File: config.mk
export PLATFORM = ihp-sg13g2
export DESIGN_NAME = mc_fsm_ctrl
export DESIGN_NICKNAME = d
export VERILOG_FILES = /design/src/rtl/mc_fsm_ctrl.sv
export SDC_FILE = /design/constraint.sdc
export NUM_CORES = 1
export LEC_CHECK = 0
export BUFFER_PORTS_ARGS = -buffer_cell sg13g2_buf_2
export CAP_MARGIN = 30
export CORE_AREA = 22 22 85 88
export CTS_BUF_LIST = sg13g2_buf_4
export CTS_CLUSTER_DIAMETER = 60
export DETAILED_ROUTE_END_ITERATION = 10
export DIE_AREA = 0 0 107 110
export HOLD_SLACK_MARGIN = 0.03
export SETUP_SLACK_MARGIN = 0.3
export SYNTH_ARGS = -nofsm -noshare
export SYNTH_HDL_FRONTEND = slang
export SYNTH_SLANG_ARGS = --single-unit
File: constraint.sdc
create_clock -name clk -period 0.9 [get_ports clk]
set_input_delay 0 -clock clk [delete_from_list [all_inputs] [get_ports clk]]
set_output_delay 0 -clock clk [all_outputs]
set_load 0.005 [all_outputs]
File: src/rtl/mc_fsm_ctrl.sv
// -----------------------------------------------------------------------------
// mc_fsm_ctrl -- control FSM for a multi-cycle MIPS-like datapath.
//
// Sequences each instruction through FETCH / DECODE / execute / writeback
// states and decodes datapath strobes and mux selects. FETCH, MEMRD and MEMWR
// are stretched by MEM_WAIT extra cycles with a small wait counter.
//
// Parameters:
//   MEM_WAIT  extra wait cycles per memory access (0..15)
//   ALUCTL_W  width of alu_ctl (>= 3), ALU codes zero-extended
//
// Ports:
//   clk         clock, all state updates on the rising edge
//   rst         asynchronous active-high reset
//   opcode      IR[15:10], stable from DECODE onward
//   funct       R-type function field
//   zero        ALU zero flag (drives pc_en in BEQ combinationally)
//   pc_en, iord, mem_write, ir_write, reg_dst, mem_to_reg, reg_write,
//   alu_src_a   datapath strobes / 1-bit mux selects
//   alu_src_b   00 regB, 01 const 1, 10 sign-extended immediate
//   pc_src      00 ALU result, 01 ALUOut, 10 jump target
//   alu_ctl     and 000, or 001, add 010, sub 110, slt 111
//   state       current state code (debug)
//   illegal     one-cycle pulse on unsupported opcode or funct
// -----------------------------------------------------------------------------
module mc_fsm_ctrl #(
   parameter int MEM_WAIT = 0,
   parameter int ALUCTL_W = 3
) (
   input  logic                clk,
   input  logic                rst,
   input  logic [5:0]          opcode,
   input  logic [5:0]          funct,
   input  logic                zero,
   output logic                pc_en,
   output logic                iord,
   output logic                mem_write,
   output logic                ir_write,
   output logic                reg_dst,
   output logic                mem_to_reg,
   output logic                reg_write,
   output logic                alu_src_a,
   output logic [1:0]          alu_src_b,
   output logic [1:0]          pc_src,
   output logic [ALUCTL_W-1:0] alu_ctl,
   output logic [3:0]          state,
   output logic                illegal
);

   typedef enum logic [3:0] {
      S_FETCH  = 4'd0,
      S_DECODE = 4'd1,
      S_MEMADR = 4'd2,
      S_MEMRD  = 4'd3,
      S_MEMWB  = 4'd4,
      S_MEMWR  = 4'd5,
      S_RTEX   = 4'd6,
      S_RTWB   = 4'd7,
      S_BEQ    = 4'd8,
      S_ADDIEX = 4'd9,
      S_ADDIWB = 4'd10,
      S_JUMP   = 4'd11
   } state_t;

   localparam logic [5:0] OP_R    = 6'b000000;
   localparam logic [5:0] OP_LW   = 6'b100011;
   localparam logic [5:0] OP_SW   = 6'b101011;
   localparam logic [5:0] OP_BEQ  = 6'b000100;
   localparam logic [5:0] OP_ADDI = 6'b001000;
   localparam logic [5:0] OP_J    = 6'b000010;

   localparam logic [ALUCTL_W-1:0] ALU_AND = ALUCTL_W'(3'b000);
   localparam logic [ALUCTL_W-1:0] ALU_OR  = ALUCTL_W'(3'b001);
   localparam logic [ALUCTL_W-1:0] ALU_ADD = ALUCTL_W'(3'b010);
   localparam logic [ALUCTL_W-1:0] ALU_SUB = ALUCTL_W'(3'b110);
   localparam logic [ALUCTL_W-1:0] ALU_SLT = ALUCTL_W'(3'b111);

   localparam logic [3:0] WAIT_LAST = 4'(MEM_WAIT);

   state_t     state_q, state_d;
   logic [3:0] wait_q, wait_d;
   logic       wait_last;

   // With MEM_WAIT=0 the compare is always true, so memory states take a
   // single cycle and the counter never advances.
   assign wait_last = (wait_q == WAIT_LAST);

   always_ff @(posedge clk or posedge rst) begin
      if (rst) begin
         state_q <= S_FETCH;
         wait_q  <= 4'd0;
      end else begin
         state_q <= state_d;
         wait_q  <= wait_d;
      end
   end

   // Next-state logic. The wait counter defaults to 0 so it is cleared on
   // every state exit and in every single-cycle state.
   always_comb begin
      state_d = state_q;
      wait_d  = 4'd0;
      case (state_q)
         S_FETCH: begin
            if (wait_last) state_d = S_DECODE;
            else           wait_d  = wait_q + 4'd1;
         end
         S_DECODE: begin
            case (opcode)
               OP_LW, OP_SW: state_d = S_MEMADR;
               OP_R:         state_d = S_RTEX;
               OP_BEQ:       state_d = S_BEQ;
               OP_ADDI:      state_d = S_ADDIEX;
               OP_J:         state_d = S_JUMP;
               default:      state_d = S_FETCH;
            endcase
         end
         S_MEMADR: state_d = (opcode == OP_SW) ? S_MEMWR : S_MEMRD;
         S_MEMRD: begin
            if (wait_last) state_d = S_MEMWB;
            else           wait_d  = wait_q + 4'd1;
         end
         S_MEMWR: begin
            if (wait_last) state_d = S_FETCH;
            else           wait_d  = wait_q + 4'd1;
         end
         S_RTEX:   state_d = S_RTWB;
         S_ADDIEX: state_d = S_ADDIWB;
         // MEMWB, RTWB, BEQ, ADDIWB, JUMP and unused codes all return to FETCH.
         default:  state_d = S_FETCH;
      endcase
   end

   assign state = state_q;

   // Output decode. Everything is forced low while rst is high, since the
   // reset state FETCH would otherwise drive nonzero selects.
   always_comb begin
      pc_en      = 1'b0;
      iord       = 1'b0;
      mem_write  = 1'b0;
      ir_write   = 1'b0;
      reg_dst    = 1'b0;
      mem_to_reg = 1'b0;
      reg_write  = 1'b0;
      alu_src_a  = 1'b0;
      alu_src_b  = 2'b00;
      pc_src     = 2'b00;
      alu_ctl    = '0;
      illegal    = 1'b0;
      if (!rst) begin
         case (state_q)
            S_FETCH: begin
               alu_src_b = 2'b01;
               alu_ctl   = ALU_ADD;
               ir_write  = wait_last;
               pc_en     = wait_last;
            end
            S_DECODE: begin
               alu_src_b = 2'b10;
               alu_ctl   = ALU_ADD;
               case (opcode)
                  OP_R, OP_LW, OP_SW, OP_BEQ, OP_ADDI, OP_J: illegal = 1'b0;
                  default:                                   illegal = 1'b1;
               endcase
            end
            S_MEMADR, S_ADDIEX: begin
               alu_src_a = 1'b1;
               alu_src_b = 2'b10;
               alu_ctl   = ALU_ADD;
            end
            S_MEMRD: iord = 1'b1;
            S_MEMWR: begin
               iord      = 1'b1;
               mem_write = wait_last;
            end
            S_MEMWB: begin
               reg_write  = 1'b1;
               mem_to_reg = 1'b1;
            end
            S_RTEX: begin
               alu_src_a = 1'b1;
               case (funct)
                  6'b100000: alu_ctl = ALU_ADD;
                  6'b100010: alu_ctl = ALU_SUB;
                  6'b100100: alu_ctl = ALU_AND;
                  6'b100101: alu_ctl = ALU_OR;
                  6'b101010: alu_ctl = ALU_SLT;
                  default: begin
                     // Unknown funct: flag it but still let RTWB happen.
                     alu_ctl = ALU_ADD;
                     illegal = 1'b1;
                  end
               endcase
            end
            S_RTWB: begin
               reg_write = 1'b1;
               reg_dst   = 1'b1;
            end
            S_ADDIWB: reg_write = 1'b1;
            S_BEQ: begin
               alu_src_a = 1'b1;
               alu_ctl   = ALU_SUB;
               pc_src    = 2'b01;
               pc_en     = zero;
            end
            S_JUMP: begin
               pc_src = 2'b10;
               pc_en  = 1'b1;
            end
            default: begin
            end
         endcase
      end
   end

endmodule

======== After elaboration in Yosys (flattened, before gate mapping) ========
Cells that the tools add are included.
word-level totals
  input bits .............................. 15
  bits in registers ....................... 8
  logic and storage cells ................. 75
  output and inout port bits .............. 20
cells by class
  reductions and logical operators ........ 13
  eq/ne operators ......................... 24
  add/subtract/negate cells ............... 1
  multiplexer cells ....................... 35
operators by type and width
  cell                                                                    number
  6-bit equality test (second input constant)                             7
  4-bit one-hot mux with 7 select lines                                   1
  4-bit two-way mux                                                       5
  4-bit one-hot mux with 5 select lines                                   1
  1-bit two-way mux                                                       18
  4-bit by 3-bit equality test with 1-bit output (second input constant)  4
  4-bit equality test (second input constant)                             4
  3-bit one-hot mux with 4 select lines                                   1
  3-bit one-hot mux with 3 select lines                                   1
  3-bit OR reduction                                                      3
  4-bit by 2-bit equality test with 1-bit output (second input constant)  2
  4-bit zero test                                                         2
  2-bit one-hot mux with 2 select lines                                   2
  4-bit OR reduction                                                      2
  6-bit by 2-bit equality test with 1-bit output (second input constant)  1
  6-bit by 3-bit equality test with 1-bit output (second input constant)  1
  6-bit by 4-bit equality test with 1-bit output (second input constant)  1
  6-bit zero test                                                         1
  3-bit two-way mux                                                       2
  2-bit inequality test (second input constant)                           3
  6-bit OR reduction                                                      1
  5-bit OR reduction                                                      1
  4-bit by 1-bit adder with 4-bit output (second input constant)          1
  4-bit by 1-bit equality test with 1-bit output (second input constant)  1
  5 further kinds                                                         7

======== Longest topological paths before layout ========
Gate-level depths: netlist (run 1).
  word-level depth ........................ 5
  mapped depth ............................ 5
  gate-level depth less buffers ........... 4

======== Worst setup path after synthesis (run 1) ========
No wires, ideal clock.
  path kind ............................... register to register
  from .................................... register wait_q[0]
  to ...................................... register state_q[2], in the netlist state[2]
  required time ........................... 772 ps
  setup time .............................. 128 ps
  period minus slack after synthesis ...... 864 ps
  stages on the path, launching flop included .. 5
  path slack .............................. 36 ps
  arrival time ............................ 736 ps
  cell sequence ........................... dfrbpq_1 -> nor4_2 -> and2_1 -> nor3_1 -> nor3_2
between the ends
  longest elaborated chain between the ends .. 3
  elaborated cells on any way between the ends .. 5
  classes of those cells .................. eq/ne (3); reduce/logical (2)
ends and longest elaborated chain
  what                             line  RTL
  start, declared                  81    logic [3:0] wait_q, wait_d;
  start signal, assigned           94    wait_q <= wait_d;
  4-bit zero test *                86    assign wait_last = (wait_q == WAIT_LAST);
  2-bit inequality test (no line)  n/a
  3-bit AND reduction (no line) *  n/a
  end signal, assigned             93    state_q <= state_d;
  end, declared                    80    state_t state_q, state_d;
Mark *: on every way between the ends. The rest lies on a longest branch, timed or not.
A chain may end at the register's enable or synchronous reset.

======== Worst setup path in the final report (run 1) ========
  from .................................... register state_q[1], in the netlist state[1]
  to ...................................... output pc_en
between the ends
  longest elaborated chain between the ends .. 3
  elaborated cells on any way between the ends .. 5
  classes of those cells .................. eq/ne (2); mux (2); reduce/logical (1)
ends and longest elaborated chain
  what                                                    line  RTL
  4-bit equality test or 4-bit zero test (tied branches)  152   case (state_q)
  1-bit one-hot mux with 3 select lines *                 152
  1-bit two-way mux *                                     151   if (!rst) begin
  end, declared                                           35    output logic pc_en,
Marked as above.

==> results.md, run 1 <==
* Post-synthesis xor/xnor area fraction at 0.0508
* Fill count at approximately 240
* Drt pass-1 iters at 4
* Metal4 Wirelength at ~55 µm
* Pleak at about 130 nW
* DR WL Metal3 at 1560 µm
* Worst setup margin at -0.0783 ns
* Sequential share of the synthesized area at 0.274
* GPL Wtd Cong at around 0.53
* Most frequent cells in the layout: buf_2, buf_1, nor2_1
* Yosys cell types at 29
* Seq cells post-synth at 8
* CP Depth at 6
* First-pass GRT wire length at ~6200 µm
* # DRC at 0
* Final min period at 0.978 ns
* CTS sink count at 8
* WS Path Type: reg2out
* CTS Buf Count at 3
* CP Max Fanout at 6
* Clock skew at roughly 0.00013 ns
* Max-fanout violation count at 0
* Reg2Reg Setup Slack at -0.01 ns
* Rows at 17
* Maximum VDD drop at about 6400 µV
* Worst-Margin Slew at 0.206 ns
* Routed via count at roughly 1000
* Synth Net Count at approximately 130
* Maxcap violations at 0
* Well Taps at 0
* Die H at 110 µm
* Primary FF master, synth: dfrbpq_1
* Vias in the first global route at around 1000
* Launching point of the worst reg2reg path: state[1]
* Crit start category: flop
* CP arrival at approximately 1 ns
* Cell total after placement at 163
* Wire length on Metal2 at about 2600 µm
* Clock Path Buffers at 2
* Simple-gate area share of the yosys netlist at 0.465
* Grt total ovfl at 0
* Mapped Cells at roughly 110
* TritonCTS clock tree: done
* CP max stage delay at approximately 0.2 ns
* Core ar. at between 4000 and 5000 µm²
* Worst setup path endpoint: pc_en
* Post-route insts no fill at ~190
* Peak Freq at around 1.0 GHz
* Initial antenna violation count at 0
* Total track usage at 0.0482
* Status: finished, violations left
* Synth warn at 1
* Insertion delay to the later sink of the worst-skew pair at between 0.15 and 0.2 ns
* Average size of a mapped cell at about 13 µm²
* Root Driver: buf_4
* # port buffers at 34
* Final hold slack at roughly 0.17 ns
* FF-to-FF path depth at 6
* CP cell instances: buf_8 -> or2_1 -> nor3_2 -> and2_1 -> nand2b_1 -> buf_2
* Width of the die at around 110 µm
* Layout cell share with drive strength beyond 1 at 0.417
* Commonest non-fill, non-tap cell in the layout: buf_2
* Failing checks: setup timing
* Multiplexer share of the synthesized area at 0.0127
* Drt initial violations at 57
* Reg-to-Reg End: wait_q[0]
* Hold_buf cts at 0
* Die Area at ~12000 µm²
* Vias per Instance at around 5.5
* RSZ-0062 raised after global routing: true
* ANT nets after route at 0
* Largest net degree at the start of global routing at 9
* Crit path max-delay family: simple AND/OR/NAND/NOR gates
* Post-Route WL at 4190 µm
* # IOs at 35
* DR WL/cell at approximately 22 µm
* Synthesis-to-layout area growth at 58.2%
* Post-DP HPWL at about 3200 µm
* Initial core utilization at 0.353
* Crit. End Element: output port
* Beginning of the critical path: state[1]
* Slowest-stage cell, CP: dfrbpq_2
* Largest family of logic cells by synthesized area: simple AND/OR/NAND/NOR gates
* N_diodes at 0
* Hold WC Path Type: in2reg
* Final setup fails at 9
* CP Data Required Time at about 0.90 ns
* CTS clock-pin slew for the worst setup and hold paths at 0.03 ns
* PwrDens at approximately 900 nW/µm²
* Compound-Gate Fraction of Synth Area at 0.135
* Crit path buf inv count at 2
* Slew Viols, Final at 0
* Fin nets at 204
* Slew headroom at 0.918
* Synthesized cell area at approximately 1400 µm²
* Tcrit/Tclk final at 1.09
* Final hold viol count at 0
* H-tree lvl count at 1
==> cells in the mapped netlist (3+ instances only) <==
library cell | instances | area, µm²
a21oi_1 | 7 | 63.5
buf_2 | 3 | 27.2
dfrbpq_1 | 8 | 392
inv_1 | 7 | 38.1
nand2_1 | 7 | 50.8
nand2b_1 | 7 | 63.5
nand4_1 | 4 | 43.5
nor2_1 | 13 | 94.3
nor2b_1 | 5 | 45.4
nor3_1 | 13 | 118
o21ai_1 | 7 | 63.5
or2_1 | 5 | 45.4
xor2_1 | 3 | 43.5
==> logic make-up (layout without fill, tap and decap cells) <==
kind of cell	after synthesis	count (layout)
AO/OA/AOI/OAI	19	19
buffers and inverters	11	84
XOR/XNOR	5	5
multiplexers	1	1
flip-flops	8	8
AND/OR/NAND/NOR	70	70
==> through the flow <==
stage          area (µm²)  setup slack (ns)  power (mW)  TNS [ns]  utilization
2_1_floorplan        1510            0.0761        1.19         0            -
6_report             2260           -0.0783        2.02    -0.362        0.559
5_1_grt              2260            -0.153        2.16     -1.44        0.559
4_1_cts              2070           -0.0818        1.81    -0.306        0.511
3_3_place_gp         1900            0.0685        1.49         0        0.469
3_5_place_dp         1900            0.0175        1.50         0        0.469
==> routing by layer <==
layer / vias up / part of all wire / GRT usage
Metal2: 454 / 0.61 / 0.130
Metal5: - / 0 / 0
Metal4: 0 / 0.013 / 0
Metal1: 557 / - / -
Metal3: 12 / 0.37 / 0.0691
==> flip-flops by register name, summed over array words and instances, names as in the netlist <==
signal	flops
wait_q	4
state	4
==> tightest hold or removal path, cell delays in order <==
cell,delay (ns)
buf_2,0.06
or3_1,0.10
o21ai_1,0.07
nor2b_1,0.07
==> how the worst min path moves through the flow <==
stage / start / end / slack, ns / cells past startpoint
after detailed placement: rst / reg_write / 0.21 / 3
after CTS: opcode[4] / state[3] / 0.17 / 4
final: opcode[4] / state[3] / 0.17 / 4
after global placement: rst / alu_src_a / 0.21 / 3
after global routing: opcode[3] / state[1] / 0.17 / 4
after floorplan: rst / alu_src_a / 0.02 / 1
==> repair_timing <==
action	CTS	global route
pin swaps	15	15
gates resized for setup	10	21
setup buffers	10	11
endpoints found under the setup margin	25	26
hold endpoints to repair	0	0
==> cell type report <==
type                    count  area [µm²]  area share
inverters                   7        49.0      0.0217
clock buffers               3        43.5      0.0193
multi-input cells          95        1040       0.462
flip-flops and latches      8         401       0.178
repair buffers             74         722       0.320
==> report_power, final <==
group / switching (mW) / internal, mW
registers: 0.0355 / 0.570
clock network: 0.0764 / 0.122
logic: 0.568 / 0.652
Power figures use the tool's default switching activity.
==> run 2, diff against run 1 <==
- CORE_AREA: 22 22 85 88 -> unset
- CORE_MARGIN: unset -> 22
- CORE_UTILIZATION: unset -> 35
- DIE_AREA: 0 0 107 110 -> unset
- TNS_END_PERCENT: unset -> 10
==> results.md, run 2 (same netlist as run 1, synthesis figures left out) <==
* H-tree lvl count at 1 (unchanged)
* Final min period at 0.924 ns (was 0.978 ns)
* Worst-Margin Slew at 0.245 ns (was 0.206 ns)
* CP Data Required Time at 0.90 ns (about the same)
* Post-Route WL at 4110 µm (was 4190 µm)
* CP max stage delay at 0.21 ns (was 0.20 ns)
* RSZ-0062 raised after global routing: true (unchanged)
* Beginning of the critical path: state[2] (was state[1])
* Layout cell share with drive strength beyond 1 at 0.434 (was 0.417)
* Post-DP HPWL at 3080 µm (was 3200 µm)
* Width of the die at 108 µm (was 107 µm)
* CP cell instances: or2_2 -> buf_1 -> nor3_2 -> a21oi_1 -> nand2b_1 -> buf_2 (was buf_8 -> or2_1 -> nor3_2 -> and2_1 -> nand2b_1 -> buf_2)
* CTS clock-pin slew for the worst setup and hold paths at 0.04 ns (was 0.03 ns)
* Routed via count at 1039 (was 1023)
* Well Taps at 0 (unchanged)
* Pint at 1.29 mW (was 1.34 mW)
* Clock Path Buffers at 2 (unchanged)
* PwrDens at 906 nW/µm² (was 896 nW/µm²)
* TritonCTS clock tree: done (unchanged)
* Cell total after placement at 161 (was 163)
* Crit start category: flop (unchanged)
* Final setup fails at 2 (was 9)
* Peak Freq at 1.08 GHz (was 1.02 GHz)
* Crit path buf inv count at 2 (unchanged)
* Net Sw Frac at 0.342 (was 0.336)
* Fill count at 235 (was 244)
* Die Area at 11600 µm² (was 11800 µm²)
* Maxcap violations at 0 (unchanged)
* Worst setup margin at -0.0240 ns (was -0.0783 ns)
* Comb pwr share at 0.574 (was 0.603)
* Max-fanout violation count at 0 (unchanged)
* CTS Buf Count at 3 (unchanged)
* GPL Wtd Cong at 0.497 (was 0.531)
* ANT nets after route at 0 (unchanged)
* N_diodes at 0 (unchanged)
* Core ar. at 3830 µm² (was 4040 µm²)
* Tcrit/Tclk final at 1.03 (was 1.09)
* Hold WC Path Type: in2reg (unchanged)
* First-pass GRT wire length at 6310 µm (was 6210 µm)
* Rows at 16 (was 17)
* Die H at 108 µm (was 110 µm)
* Total track usage at 0.0501 (was 0.0482)
* Vias in the first global route at 1023 (was 1004)
* Crit path max-delay family: simple AND/OR/NAND/NOR gates (unchanged)
* Net Sw Power at 0.671 mW (was 0.680 mW)
* Slowest-stage cell, CP: dfrbpq_2 (unchanged)
* Drt initial violations at 75 (was 57)
* Hold path startpoint: opcode[3] (was opcode[4])
* Most frequent cells in the layout: buf_2, buf_1, nor2_1, nor3_2, buf_4 (was buf_2, buf_1, nor2_1)
* # DRC at 0 (unchanged)
* Final hold viol count at 0 (unchanged)
* CP Max Fanout at 5 (was 6)
* # IOs at 35 (unchanged)
* Drt pass-1 iters at 4 (unchanged)
* Root Driver: buf_4 (unchanged)
* Launching point of the worst reg2reg path: state[2] (was state[1])
* Largest net degree at the start of global routing at 9 (unchanged)
* Post-route insts no fill at 175 (was 187)
* Crit. End Element: output port (unchanged)
* Status: finished, violations left (unchanged)
* Synthesis-to-layout area growth at 51.7% (was 58.2%)
* Clock power frac at 0.110 (was 0.098)
* Initial core utilization at 0.373 (was 0.353)
* Insertion delay to the later sink of the worst-skew pair at 0.17 ns (was 0.16 ns)
* Slew headroom at 0.902 (was 0.918)
* Sequential power share at 0.316 (was 0.299)
* CP arrival at 0.92 ns (was 0.98 ns)
* Maximum VDD drop at 5320 µV (was 6380 µV)
* Commonest non-fill, non-tap cell in the layout: buf_2 (unchanged)
* DR WL/cell at 23.5 µm (was 22.4 µm)
* # port buffers at 34 (unchanged)
* Grt total ovfl at 0 (unchanged)
* Fin nets at 191 (was 204)
* Slew Viols, Final at 0 (unchanged)
* WS Path Type: reg2out (unchanged)
* CTS sink count at 8 (unchanged)
* Vias per Instance at 5.94 (was 5.47)
* Clock skew at 0.00824 ns (was 0.000133 ns)
* Power, Total at 1.96 mW (was 2.02 mW)
* Initial antenna violation count at 0 (unchanged)
* Failing checks: setup timing (unchanged)
* Pleak at 116 nW (was 126 nW)
-- run 2: cell type report --
class | instances | area, µm² | area share
multi-input cells | 95 | 1040 | 0.480
repair buffers | 61 | 630 | 0.291
flip-flops and latches | 8 | 403 | 0.186
inverters | 7 | 45.4 | 0.0209
clock buffers | 3 | 43.5 | 0.0201
clock inverters | 1 | 5.44 | 0.00251
-- run 2: final timing paths --
path	slack (ns)	to	depth (start not counted)
worst max-delay path	-0.02	pc_en	6
worst min-delay path	0.17	state[1]	4
worst max register to register	0	wait_q[0]	5
worst min register to register	0.37	wait_q[3]	2
max in group asynchronous	0.57	wait_q[2]	3
min in group asynchronous	0.29	state[0]	3
-- run 2: routing by layer --
| metal | GRT usage | wire length [µm] | share of wire | vias to the layer above |
|---|---|---|---|---|
| Metal2 | 0.136 | 2240 | 0.55 | 465 |
| Metal3 | 0.0728 | 1640 | 0.40 | 45 |
| Metal1 | - | - | - | 529 |
| Metal5 | 0 | 0 | 0 | - |
| Metal4 | 0 | 222 | 0.054 | 0 |
-- run 2: worst register-to-register path, stage delays in order, from the launching register on --
cell	delay, ns
dfrbpq_2	0.21
buf_2	0.11
xor2_1	0.14
a21oi_1	0.08
or2_1	0.14
nor3_1	0.08
-- run 2: power by group through the flow --
stage / sequential [mW] / combinational, mW / clock, mW
floorplan: 0.599 / 0.472 / 0
global placement: 0.617 / 0.761 / 0
detailed placement: 0.619 / 0.768 / 0
CTS: 0.617 / 0.991 / 0.215
global route: 0.627 / 1.24 / 0.233
finish: 0.621 / 1.13 / 0.216
-- run 2: per-stage QoR --
step / worst slack (ns) / TNS (ns) / hold WS, ns / area (µm²) / utilization
6_report: -0.0240 / -0.0368 / 0.166 / 2170 / 0.565
4_1_cts: -0.0189 / -0.0352 / 0.163 / 2060 / 0.539
5_1_grt: -0.0928 / -0.761 / 0.182 / 2170 / 0.565
3_5_place_dp: 0.0183 / 0 / 0.205 / 1830 / 0.478
3_3_place_gp: 0.0413 / 0 / 0.204 / 1830 / 0.478
2_1_floorplan: 0.0712 / 0 / 0.0249 / 1440 / -
-- run 2: timing repair --
item,4_1_cts,5_1_grt
endpoints found under the setup margin,26,26
setup buffers,8,2
resized for setup,27,14
hold buffers,0,0
pin swaps,14,8
